<file path="src/rtl/msrv_32_wb_arbiter_if.sv">
// ============================================================================
// msrv_32_wb_arbiter_if : writeback request, issue/check and register-file
// write bundle for msrv_32_wb_arbiter.  Revision 1.0
// ============================================================================
`default_nettype none

interface msrv_32_wb_arbiter_if #(
   parameter int DATA_W = 32,
   parameter int ADDR_W = 5
);
   logic [2:0]              req_valid_in;
   logic [3*ADDR_W-1:0]     req_addr_in;
   logic [3*DATA_W-1:0]     req_data_in;
   logic [2:0]              req_ready_out;
   logic                    issue_valid_in;
   logic [ADDR_W-1:0]       issue_rd_addr_in;
   logic [ADDR_W-1:0]       chk_rs1_addr_in;
   logic [ADDR_W-1:0]       chk_rs2_addr_in;
   logic [ADDR_W-1:0]       chk_rd_addr_in;
   logic                    hazard_out;
   logic                    wr_en_out;
   logic [ADDR_W-1:0]       rd_addr_out;
   logic [DATA_W-1:0]       rd_out;
   logic [(1<<ADDR_W)-1:0]  busy_out;

   modport slave (
      input  req_valid_in, req_addr_in, req_data_in,
      input  issue_valid_in, issue_rd_addr_in,
      input  chk_rs1_addr_in, chk_rs2_addr_in, chk_rd_addr_in,
      output req_ready_out, hazard_out, wr_en_out, rd_addr_out, rd_out, busy_out
   );

   modport master (
      output req_valid_in, req_addr_in, req_data_in,
      output issue_valid_in, issue_rd_addr_in,
      output chk_rs1_addr_in, chk_rs2_addr_in, chk_rd_addr_in,
      input  req_ready_out, hazard_out, wr_en_out, rd_addr_out, rd_out, busy_out
   );
endinterface

`default_nettype wire

</file>
<file path="src/rtl/msrv_32_wb_arbiter.sv">
// ============================================================================
// msrv_32_wb_arbiter : three-way register-file writeback arbiter with busy
// scoreboard and decode hazard flag.  Macro MSRV32_WB_ROUND_ROBIN_EN selects
// round-robin arbitration; otherwise fixed priority load > ALU > CSR.
// Revision 1.0
// ============================================================================
`default_nettype none

module msrv_32_wb_arbiter #(
   parameter int DATA_W = 32,
   parameter int ADDR_W = 5
) (
   input  wire logic            ms_risc32_mp_clk_in,
   input  wire logic            ms_risc32_mp_rst_in,
   msrv_32_wb_arbiter_if.slave  wb
);
   localparam int NREG = 1 << ADDR_W;

   logic [1:0]         sel;
   logic               gnt_any;
   logic [2:0]         grant;
   logic [ADDR_W-1:0]  gnt_addr;
   logic [DATA_W-1:0]  gnt_data;
   logic [NREG-1:0]    busy;
   logic [NREG-1:0]    busy_nxt;
   logic               wr_en;
   logic [ADDR_W-1:0]  rd_addr;
   logic [DATA_W-1:0]  rd_data;

`ifdef MSRV32_WB_ROUND_ROBIN_EN
   logic [1:0] ptr;
   logic [1:0] cand0;
   logic [1:0] cand1;
   logic [1:0] cand2;

   // Search order starts at the pointer and wraps through the other two.
   always_comb begin
      case (ptr)
         2'd1:    {cand0, cand1, cand2} = {2'd1, 2'd2, 2'd0};
         2'd2:    {cand0, cand1, cand2} = {2'd2, 2'd0, 2'd1};
         default: {cand0, cand1, cand2} = {2'd0, 2'd1, 2'd2};
      endcase
      sel     = 2'd0;
      gnt_any = 1'b0;
      if (wb.req_valid_in[cand0]) begin
         sel     = cand0;
         gnt_any = 1'b1;
      end else if (wb.req_valid_in[cand1]) begin
         sel     = cand1;
         gnt_any = 1'b1;
      end else if (wb.req_valid_in[cand2]) begin
         sel     = cand2;
         gnt_any = 1'b1;
      end
   end

   always_ff @(posedge ms_risc32_mp_clk_in or posedge ms_risc32_mp_rst_in) begin
      if (ms_risc32_mp_rst_in) begin
         ptr <= 2'd0;
      end else if (gnt_any) begin
         ptr <= (sel == 2'd2) ? 2'd0 : sel + 2'd1;
      end
   end
`else
   always_comb begin
      sel     = 2'd0;
      gnt_any = 1'b0;
      if (wb.req_valid_in[1]) begin
         sel     = 2'd1;
         gnt_any = 1'b1;
      end else if (wb.req_valid_in[0]) begin
         sel     = 2'd0;
         gnt_any = 1'b1;
      end else if (wb.req_valid_in[2]) begin
         sel     = 2'd2;
         gnt_any = 1'b1;
      end
   end
`endif

   always_comb begin
      grant = 3'b000;
      if (gnt_any) begin
         grant[sel] = 1'b1;
      end
      case (sel)
         2'd1: begin
            gnt_addr = wb.req_addr_in[ADDR_W +: ADDR_W];
            gnt_data = wb.req_data_in[DATA_W +: DATA_W];
         end
         2'd2: begin
            gnt_addr = wb.req_addr_in[2*ADDR_W +: ADDR_W];
            gnt_data = wb.req_data_in[2*DATA_W +: DATA_W];
         end
         default: begin
            gnt_addr = wb.req_addr_in[0 +: ADDR_W];
            gnt_data = wb.req_data_in[0 +: DATA_W];
         end
      endcase
   end

   // Grants are suppressed while reset is held so no requester sees a transfer.
   assign wb.req_ready_out = ms_risc32_mp_rst_in ? 3'b000 : grant;

   // Clear first, then set: a newer issue to the same register stays in flight.
   always_comb begin
      busy_nxt = busy;
      if (gnt_any) begin
         busy_nxt[gnt_addr] = 1'b0;
      end
      if (wb.issue_valid_in && (wb.issue_rd_addr_in != '0)) begin
         busy_nxt[wb.issue_rd_addr_in] = 1'b1;
      end
      busy_nxt[0] = 1'b0;
   end

   always_ff @(posedge ms_risc32_mp_clk_in or posedge ms_risc32_mp_rst_in) begin
      if (ms_risc32_mp_rst_in) begin
         busy    <= '0;
         wr_en   <= 1'b0;
         rd_addr <= '0;
         rd_data <= '0;
      end else begin
         busy  <= busy_nxt;
         wr_en <= gnt_any && (gnt_addr != '0);
         if (gnt_any) begin
            rd_addr <= gnt_addr;
            rd_data <= gnt_data;
         end
      end
   end

   assign wb.wr_en_out   = wr_en;
   assign wb.rd_addr_out = rd_addr;
   assign wb.rd_out      = rd_data;
   assign wb.busy_out    = busy;
   assign wb.hazard_out  = busy[wb.chk_rs1_addr_in]
                         | busy[wb.chk_rs2_addr_in]
                         | busy[wb.chk_rd_addr_in];

endmodule

`default_nettype wire

</file>
<file path="src/flat_wrapper.sv">
// flat-port wrapper written by rule: the top's interface ports become plain ports
module msrv_32_wb_arbiter_flat 
#(
   parameter int DATA_W = 32,
   parameter int ADDR_W = 5
)
  (ms_risc32_mp_clk_in, ms_risc32_mp_rst_in, wb_req_valid_in, wb_req_addr_in, wb_req_data_in, wb_issue_valid_in, wb_issue_rd_addr_in, wb_chk_rs1_addr_in, wb_chk_rs2_addr_in, wb_chk_rd_addr_in, wb_req_ready_out, wb_hazard_out, wb_wr_en_out, wb_rd_addr_out, wb_rd_out, wb_busy_out);
  msrv_32_wb_arbiter_if #(.DATA_W(DATA_W), .ADDR_W(ADDR_W)) wb_i ();
  input  wire logic ms_risc32_mp_clk_in;
  input  wire logic ms_risc32_mp_rst_in;
  input wire logic [$bits(wb_i.req_valid_in)-1:0] wb_req_valid_in;
  input wire logic [$bits(wb_i.req_addr_in)-1:0] wb_req_addr_in;
  input wire logic [$bits(wb_i.req_data_in)-1:0] wb_req_data_in;
  input wire logic [$bits(wb_i.issue_valid_in)-1:0] wb_issue_valid_in;
  input wire logic [$bits(wb_i.issue_rd_addr_in)-1:0] wb_issue_rd_addr_in;
  input wire logic [$bits(wb_i.chk_rs1_addr_in)-1:0] wb_chk_rs1_addr_in;
  input wire logic [$bits(wb_i.chk_rs2_addr_in)-1:0] wb_chk_rs2_addr_in;
  input wire logic [$bits(wb_i.chk_rd_addr_in)-1:0] wb_chk_rd_addr_in;
  output wire logic [$bits(wb_i.req_ready_out)-1:0] wb_req_ready_out;
  output wire logic [$bits(wb_i.hazard_out)-1:0] wb_hazard_out;
  output wire logic [$bits(wb_i.wr_en_out)-1:0] wb_wr_en_out;
  output wire logic [$bits(wb_i.rd_addr_out)-1:0] wb_rd_addr_out;
  output wire logic [$bits(wb_i.rd_out)-1:0] wb_rd_out;
  output wire logic [$bits(wb_i.busy_out)-1:0] wb_busy_out;
  assign wb_i.req_valid_in = wb_req_valid_in;
  assign wb_i.req_addr_in = wb_req_addr_in;
  assign wb_i.req_data_in = wb_req_data_in;
  assign wb_i.issue_valid_in = wb_issue_valid_in;
  assign wb_i.issue_rd_addr_in = wb_issue_rd_addr_in;
  assign wb_i.chk_rs1_addr_in = wb_chk_rs1_addr_in;
  assign wb_i.chk_rs2_addr_in = wb_chk_rs2_addr_in;
  assign wb_i.chk_rd_addr_in = wb_chk_rd_addr_in;
  assign wb_req_ready_out = wb_i.req_ready_out;
  assign wb_hazard_out = wb_i.hazard_out;
  assign wb_wr_en_out = wb_i.wr_en_out;
  assign wb_rd_addr_out = wb_i.rd_addr_out;
  assign wb_rd_out = wb_i.rd_out;
  assign wb_busy_out = wb_i.busy_out;
  msrv_32_wb_arbiter #(.DATA_W(DATA_W), .ADDR_W(ADDR_W)) u_core (.ms_risc32_mp_clk_in(ms_risc32_mp_clk_in), .ms_risc32_mp_rst_in(ms_risc32_mp_rst_in), .wb(wb_i));
endmodule
</file>
<file path="config.mk">
export PLATFORM = asap7
export DESIGN_NAME = msrv_32_wb_arbiter_flat
export DESIGN_NICKNAME = d
export VERILOG_FILES = /design/src/rtl/msrv_32_wb_arbiter_if.sv /design/src/rtl/msrv_32_wb_arbiter.sv /design/src/flat_wrapper.sv
export SDC_FILE = /design/constraint.sdc
export NUM_CORES = 1
export LEC_CHECK = 0
export ABC_AREA = 1
export BUFFER_PORTS_ARGS = -buffer_cell BUFx2_ASAP7_75t_R
export CORE_ASPECT_RATIO = 0.9
export CORE_MARGIN = 1
export CORE_UTILIZATION = 25
export CORNER = TC
export CTS_CLUSTER_SIZE = 16
export DETAILED_ROUTE_END_ITERATION = 8
export PLACE_DENSITY_LB_ADDON = 0.3
export SLEW_MARGIN = 20
export SYNTH_ARGS = -nofsm -noshare
export SYNTH_HDL_FRONTEND = slang
export SYNTH_SLANG_ARGS = --single-unit
</file>
<file path="constraint.sdc">
# times in ps, capacitances in fF
create_clock -name ms_risc32_mp_clk_in -period 730 [get_ports ms_risc32_mp_clk_in]
set_input_delay 146 -clock ms_risc32_mp_clk_in [delete_from_list [all_inputs] [get_ports ms_risc32_mp_clk_in]]
set_output_delay 146 -clock ms_risc32_mp_clk_in [all_outputs]
set_load 5 [all_outputs]
</file>
## Word-level counts from Yosys, hierarchy flattened

Index checks and enable logic that the tools add are counted.

- Register bits after elaboration: 69
- Bits of input ports: 137
- Output and inout port bits: 74
- Logic and storage cells: 51

- Magnitude comparators: 9
- Equality and inequality tests: 2
- Muxes and demuxes: 24
- Bitwise logic cells: 5
- Reduce and logical (&&, ||, !) cells: 7

Operators by type and width:

| cell | number |
|---|---|
| $mux W32 | 2 |
| $pmux W32 S2 | 1 |
| $and A32 B32 Y32 | 1 |
| $not A32 Y32 | 1 |
| $or A32 B32 Y32 | 1 |
| $lt A5 B6 Y1 const B | 5 |
| $bmux W1 S5 | 3 |
| $demux W1 S5 | 2 |
| $ge A5 B1 Y1 const B | 2 |
| $pmux W5 S2 | 1 |
| $reduce_bool A5 Y1 | 2 |
| $mux W1 | 9 |
| $mux W2 | 3 |
| $mux W3 | 2 |
| $logic_and A1 B1 Y1 | 5 |
| $lt A2 B3 Y1 const B | 1 |
| $demux W1 S2 | 1 |
| $eq A2 B1 Y1 const B | 1 |
| $eq A2 B2 Y1 const B | 1 |
| $ge A2 B1 Y1 const B | 1 |
| $or A1 B1 Y1 | 2 |

## Depth between registers and ports, before layout

Gate-level depths: netlist of the first run.

- Depth in word-level cells: 14
- Depth in mapped cells: 10
- Depth with buffers taken out: 9

## Least setup slack after synthesis of the first run

No wires, ideal clock.

- Kind: input to output
- Start point: input port ms_risc32_mp_rst_in
- End point: output port wb_req_ready_out[0]
- Arrival: 440.3 ps
- Required time: 584.0 ps
- Setup slack: 143.7 ps
- Stages on the path: 2
- Buffers on the path: 0
- Cell sequence: INVx1 -> AND3x1

- Word-level cells in the longest chain between the ends: 1

RTL lines:

| what | line | text |
|---|---|---|
| from (decl) | flat_wrapper.sv:10 | `input wire logic ms_risc32_mp_rst_in;` |
| $mux W3 | msrv_32_wb_arbiter.sv:103 | `assign wb.req_ready_out = ms_risc32_mp_rst_in ? 3'b000 : grant;` |
| to (decl) | flat_wrapper.sv:19 | `output wire logic [$bits(wb_i.req_ready_out)-1:0] wb_req_ready_out;` |

No other way between the ends.

## Worst setup path after layout of the first run

- Start point: input port wb_chk_rs1_addr_in[0]
- End point: output port wb_hazard_out

- Word-level cells in the longest chain between the ends: 4

RTL lines:

| what | line | text |
|---|---|---|
| from (decl) | flat_wrapper.sv:16 | `input wire logic [$bits(wb_i.chk_rs1_addr_in)-1:0] wb_chk_rs1_addr_in;` |
| $bmux W1 S5 | msrv_32_wb_arbiter.sv:137 | `assign wb.hazard_out = busy[wb.chk_rs1_addr_in]` |
| $mux W1 (implied by the code) | msrv_32_wb_arbiter.sv:137 |  |
| $or A1 B1 Y1 | msrv_32_wb_arbiter.sv:138 | `\| busy[wb.chk_rs2_addr_in]` |
| $or A1 B1 Y1 | msrv_32_wb_arbiter.sv:139 | `\| busy[wb.chk_rd_addr_in];` |
| to (decl) | flat_wrapper.sv:20 | `output wire logic [$bits(wb_i.hazard_out)-1:0] wb_hazard_out;` |

No other way between the ends. The select of a mux whose other input is x is not followed.

==> results of run 1 <==
## registers in the layout, summed over array words and instances, names as in the netlist
signal	count
u_core.wb.busy_out	31
u_core.wb.rd_addr_out	5
u_core.wb.rd_out	32
u_core.wb.wr_en_out	1
## cell usage in the layout (no fill, tap or decap), types with 9 or more instances in the layout
cell type / count
AND3x1: 17
AO21x1: 43
AO221x1: 22
AO32x1: 10
AOI21x1: 26
BUFx2: 210
BUFx4: 9
DFFASRHQNx1: 69
INVx1: 93
NAND2x1: 82
NAND3x1: 12
NOR2x1: 68
OA21x2: 31
OA22x2: 10
OAI21x1: 79
TIEHIx1: 69
## kinds of logic (layout without fill, tap and decap cells)
family                 count (synthesis)  after routing  synth area share (%)
and+or+nand+nor                      197            197                 23.68
DFF                                   69             69                 33.40
other                                  2             70                0.1117
buffers and inverters                138            328                 9.289
AOI/OAI and AO/OA                    228            228                 33.53
## power groups by stage
stage	clock (W)	combinational (W)	sequential [W]
after floorplan	0	0.000156	0.000145
after global placement	0	0.000209	0.000153
after detailed placement	0	0.000209	0.000153
after CTS	0.0000818	0.000210	0.000150
after global routing	0.0000858	0.000218	0.000152
final	0.0000806	0.000208	0.000151
## through the flow
stage | power, W | hold WS (ps) | setup slack, ps | area, sq um | utilization, %
2_1_floorplan | 0.0003002 | 66.05 | 143.7 | 81.30 | -
3_3_place_gp | 0.0003621 | 70.45 | 149.4 | 97.55 | 31.79
3_5_place_dp | 0.0003626 | 70.55 | 147.2 | 97.55 | 31.79
4_1_cts | 0.0004420 | 69.96 | 147.2 | 99.30 | 32.36
5_1_grt | 0.0004560 | 72.20 | 130.2 | 99.30 | 32.36
6_report | 0.0004390 | 69.75 | 145.7 | 99.30 | 32.36
## path summary, 6_finish.rpt
check                      cells past startpoint  slack (ps)                  endpoint                startpoint
setup / recovery                              10         146             wb_hazard_out     wb_chk_rs1_addr_in[0]
hold / removal                                 2          70  u_core.wb.rd_addr_out[0]  u_core.wb.rd_addr_out[0]
setup reg to reg                               3         565     u_core.wb.busy_out[8]     u_core.wb.busy_out[8]
hold reg to reg                                2          70  u_core.wb.rd_addr_out[0]  u_core.wb.rd_addr_out[0]
max in group asynchronous                      3         513    u_core.wb.busy_out[29]       ms_risc32_mp_rst_in
min in group asynchronous                      2          86      u_core.wb.rd_out[14]       ms_risc32_mp_rst_in
## critical path, delay by kind of cell
kind	cells	cell delay, ps
compound gates	3	73
buf+inv	3	155
simple gates	4	57
## layer usage
metal / routed length (um) / up-vias / track usage (%)
M7: 0 / - / 0
M6: 0 / 0 / 0
M5: 159 / 0 / 2.628
M4: 260 / 139 / 3.292
M3: 1032 / 446 / 13.17
M2: 953 / 3585 / 17.08
M1: - / 2548 / -
## area by class of cell
type | count | area share [%]
Timing Repair Buffer | 211 | 15.52
Tap cell | 122 | 3.582
Multi-Input combinational cell | 425 | 45.12
Clock inverter | 4 | 0.3524
Tie cell | 70 | 3.083
Sequential cell | 69 | 26.34
Clock buffer | 12 | 1.409
Inverter | 101 | 4.596
==> results.cfg, run 1 <==
[finish]
seqCellArea_sq_um = 26.16
n_antenna_cell = 0
instances_no_fill = 1014
drive_above_1_share_pct = 32.17
syn_to_final_growth_pct = 26.79
multi_input_area_sq_um = 44.80
finish.net_count = 1024
num-fill-cells = 1568

[routing]
drt_iter0_markers = 180
drcViolationCount = 0
wirelength_um = 2405
viasPerCell = 6.625
wire_per_inst_um = 2.372
num_vias = 6718
antenna_left = 0
drt_first_pass_iters = 4

[setup_path]
cp.arrival_ps = 438
crit_fanout = 19
cpMaxStageDelayCell = INVx1
required_ps = 584
startpoint_type = input pin
crit_chain = BUFx2, INVx1, OA21x2, AOI21x1, AOI21x1, NAND2x1, NAND2x1, NAND2x1, NAND3x1, BUFx2
cpMostUsedCell = NAND2x1
critPathKind = in -> out
end_kind = output pin
slowest_delay_ps = 92

[placement]
dp_cells = 998
place.gp.congestion = 0.5656
port_buffers = 209
dp_hpwl_um = 1927

[logic_synthesis]
synth_area_per_cell_sq_um = 0.1235
dominantRegCellSynth = DFFASRHQNx1
yosysUniqueCellTypes = 28
synth_top_area_cell = DFFASRHQNx1
synthCells = 634
ys_seq_elements = 69
yosysWarnings = 1
synth_top_cell_area_share_pct = 33.40
ys_seq_area_share_pct = 33.40
synth.top_cells.by_count = INVx1, NAND2x1, OAI21x1
async_reset_ff_share_pct = 100.0
synth_top_cells_by_area = DFFASRHQNx1, OAI21x1, NAND2x1
synth_most_common_cell = INVx1
syn_area_sq_um = 78.32

[grt]
track_usage_pct = 7.327
grt_start_max_net_pins = 64
grt_pass1_wl_um = 3503
grt_pass1_vias = 6289
overflow = 0

[clocking]
clock_path_buffers = 2
cts_root_buf = BUFx4
clk_transition_reported_paths_ps = 22
cts.sinks = 69
post_cts_resized = 0
cts_buffers = 9
ctsHoldBuffers = 0
clock_latency_ps = 64
ctsHtreeMaxLevel = 3
tritoncts = built
cts_setup_buffers = 0

[die]
io_pins = 211
coreArea_sq_um = 306.8
dieArea_sq_um = 388.2
start_util_pct = 25.53
fp.dieH_um = 18.79
chipWidth_um = 20.66
placementRows = 61

[sta]
fin_worst_skew_ps = 0
period_minus_slack_ps = 584.3
hold_violations = 0
rsz0062_at_grt = false
fin_setup_tns_ps = 0
setup_violations = 0
drv_slew = 0
final.period_utilization_pct = 80.05
tightest_slew_ps = 212.5
fmax_mhz = 1711
relSlewSlack_pct = 33.59

[pwr]
p_int_w = 0.0002333
power_per_cell_area_nw_per_um2 = 4421
comb_power_share_pct = 47.3
seq_power_share_pct = 34.3
p_sw_share_pct = 46.85
vdd_drop_max_uv = 980.3
switching_power_w = 0.0002057
p_clk_share_pct = 18.4
p_leak_nw = 61.96

[min_path]
holdCritPathClass = reg -> reg

[outcome]
status = finished, final reports clean

[job]
cap_violations = 0
Note: power is estimated with default switching activity, not from simulation.
==> run 2: changes to the inputs <==
--- a/config.mk
+++ b/config.mk
@@ -5,7 +5,7 @@
 export SDC_FILE = /design/constraint.sdc
 export NUM_CORES = 1
 export LEC_CHECK = 0
-export ABC_AREA = 1
+export ABC_AREA = 0
 export BUFFER_PORTS_ARGS = -buffer_cell BUFx2_ASAP7_75t_R
 export CORE_ASPECT_RATIO = 0.9
 export CORE_MARGIN = 1
==> constraint.sdc (replaced) <==
# times in ps, capacitances in fF
create_clock -name ms_risc32_mp_clk_in -period 470 [get_ports ms_risc32_mp_clk_in]
set_input_delay 94 -clock ms_risc32_mp_clk_in [delete_from_list [all_inputs] [get_ports ms_risc32_mp_clk_in]]
set_output_delay 94 -clock ms_risc32_mp_clk_in [all_outputs]
set_load 5 [all_outputs]
==> run 2 against run 1 <==
Power up 60%. Critical path depth down 1. Final cell count down 5.0%. Largest cell class unchanged. Worst setup slack worse by 120 ps. Critical path type unchanged. Core utilization up 0.14 points.
==> results.cfg, run 2 <==
[finish]
finish.net_count = 976
largest_reg_flops = 32
drive_above_1_share_pct = 49.94
n_antenna_cell = 0
mostFrequentLayoutCell = BUFx2
layout_common_cells = BUFx2, INVx1, DFFASRHQNx1, TIEHIx1, OA22x2
syn_to_final_growth_pct = 27.29

[clocking]
cts_root_buf = BUFx4
ctsHoldBuffers = 0
clk_transition_reported_paths_ps = 23
tritoncts = built
ctsHtreeMaxLevel = 3
clock_latency_ps = 64
cts_setup_buffers = 0
post_cts_resized = 0
cts.sinks = 69
clock_path_buffers = 2
cts_buffers = 9

[sta]
hold_violations = 0
period_minus_slack_ps = 445.1
rsz0062_at_grt = false
fin_worst_skew_ps = 0
final.period_utilization_pct = 94.70
fmax_mhz = 2247
whs_ps = 46.29
relSlewSlack_pct = 50.04
setup_slack_ps = 24.89
drv_slew = 0
fin_setup_tns_ps = 0
tightest_slew_ps = 159.9
setup_violations = 0

[routing]
viasPerCell = 6.746
drt_iter0_markers = 152
drt_first_pass_iters = 4
num_vias = 6496
drcViolationCount = 0
wirelength_um = 2193
antenna_left = 0
wire_per_inst_um = 2.277

[logic_synthesis]
dominantRegCellSynth = DFFASRHQNx1
yosysWarnings = 1
synth_top_area_cell = DFFASRHQNx1
ys_seq_elements = 69
yosysUniqueCellTypes = 32
syn_area_sq_um = 75.50
async_reset_ff_share_pct = 100.0
synth_area_per_cell_sq_um = 0.1299
synth_top_cells_by_area = DFFASRHQNx1, OA22x2, OA211x2
synth_most_common_cell = INVx1
ys_seq_area_share_pct = 34.65
synth.top_cells.by_count = INVx1, DFFASRHQNx1, OA22x2
synth_top_cell_area_share_pct = 34.65
synthCells = 581

[setup_path]
crit_chain = BUFx2, BUFx6f, NAND2x1, OA211x2, OR3x1, AO21x1, AO32x1, AO221x1, BUFx2
end_kind = output pin
cp.arrival_ps = 351
crit_fanout = 22
cpMaxStageDelayCell = OA211x2
startpoint_type = input pin
required_ps = 376
critPathKind = in -> out
cpMostUsedCell = BUFx2
slowest_delay_ps = 37

[grt]
overflow = 0
grt_pass1_vias = 6128
grt_pass1_wl_um = 3308
grt_start_max_net_pins = 54
track_usage_pct = 7.026

[die]
placementRows = 60
coreArea_sq_um = 295.7
fp.dieH_um = 18.49
chipWidth_um = 20.32
start_util_pct = 25.53
dieArea_sq_um = 375.6
io_pins = 211

[min_path]
holdCritPathClass = in -> async

[placement]
dp_hpwl_um = 1747
place.gp.congestion = 0.5726
post-place-ws_ps = 27.08
port_buffers = 209

[pwr]
power_per_cell_area_nw_per_um2 = 7317
p_leak_nw = 63.67
vdd_drop_max_uv = 1541

[job]
cap_violations = 0

[outcome]
status = finished, final reports clean
-- run 2: changes by cell type after synthesis, sizes merged, moves of 25 or more --
| cell | before | now |
|---|---|---|
| OAI21 | 79 | 30 |
| AOI21 | 26 | 1 |
| OA211 | 0 | 46 |
| NAND2 | 85 | 56 |
| NOR2 | 70 | 9 |
| OA22 | 10 | 64 |
-- run 2: cell type report --
cell class | instances | area [sq um]
fillers | 1534 | 199.6
multi-input cells | 368 | 40.87
flip-flops and latches | 69 | 26.16
repair buffers | 220 | 16.49
inverters | 101 | 4.505
well taps | 120 | 3.499
tie cells | 70 | 3.062
clock buffers | 12 | 1.268
clock inverters | 3 | 0.2479
-- run 2: routing by layer --
layer | vias up | wire length [um] | global-route usage, %
M1 | 2489 | - | -
M2 | 3455 | 917 | 16.55
M5 | 4 | 71 | 1.856
M3 | 461 | 842 | 11.33
M4 | 87 | 361 | 5.374
M6 | 0 | 0 | 0
M7 | - | 0 | 0
-- run 2: power breakdown --
group,internal [W],switching [W],total (W)
Combinational,0.000148,0.000192,0.000340
Clock,0.0000504,0.0000631,0.000114
Sequential,0.000204,0.0000449,0.000249
-- run 2: stage by stage --
| stage | power (W) | std cells | utilization, % | area (sq um) |
|---|---|---|---|---|
| detailed placement | 0.0005953 | 948 | 31.99 | 94.58 |
| finish | 0.0007032 | 963 | 32.50 | 96.10 |
| CTS | 0.0007075 | 963 | 32.50 | 96.10 |
| floorplan | 0.0004994 | 649 | - | 78.48 |
| global route | 0.0007317 | 963 | 32.50 | 96.10 |
| global placement | 0.0005942 | 948 | 31.99 | 94.58 |
-- run 2: worst paths after layout --
path                                          startpoint                       end  slack, ps  depth (start not counted)
min reg2reg                       u_core.wb.busy_out[20]    u_core.wb.busy_out[20]         68                          2
max in group asynchronous            ms_risc32_mp_rst_in  u_core.wb.rd_addr_out[1]        302                          3
max reg2reg                       u_core.wb.busy_out[15]    u_core.wb.busy_out[15]        320                          2
min in group ms_risc32_mp_clk_in  wb_issue_rd_addr_in[1]    u_core.wb.busy_out[31]         56                          2
max                                wb_chk_rs2_addr_in[0]             wb_hazard_out         25                          9
min                                  ms_risc32_mp_rst_in      u_core.wb.rd_out[10]         46                          2
-- run 2: logic make-up (layout without fill, tap and decap cells) --
| family | count (synthesis) | count (layout) | synth area share (%) |
|---|---|---|---|
| AND/OR/NAND/NOR | 121 | 121 | 14.48 |
| AO/OA/AOI/OAI | 247 | 247 | 39.65 |
| buffers and inverters | 142 | 336 | 11.10 |
| flip-flops | 69 | 69 | 34.65 |
| other | 2 | 70 | 0.1159 |
-- run 2: critical path: cells and delay by family --
family                 cells  cell delay [ps]
buffers and inverters      3               91
AND/OR/NAND/NOR            2               40
AO/OA/AOI/OAI              4              119
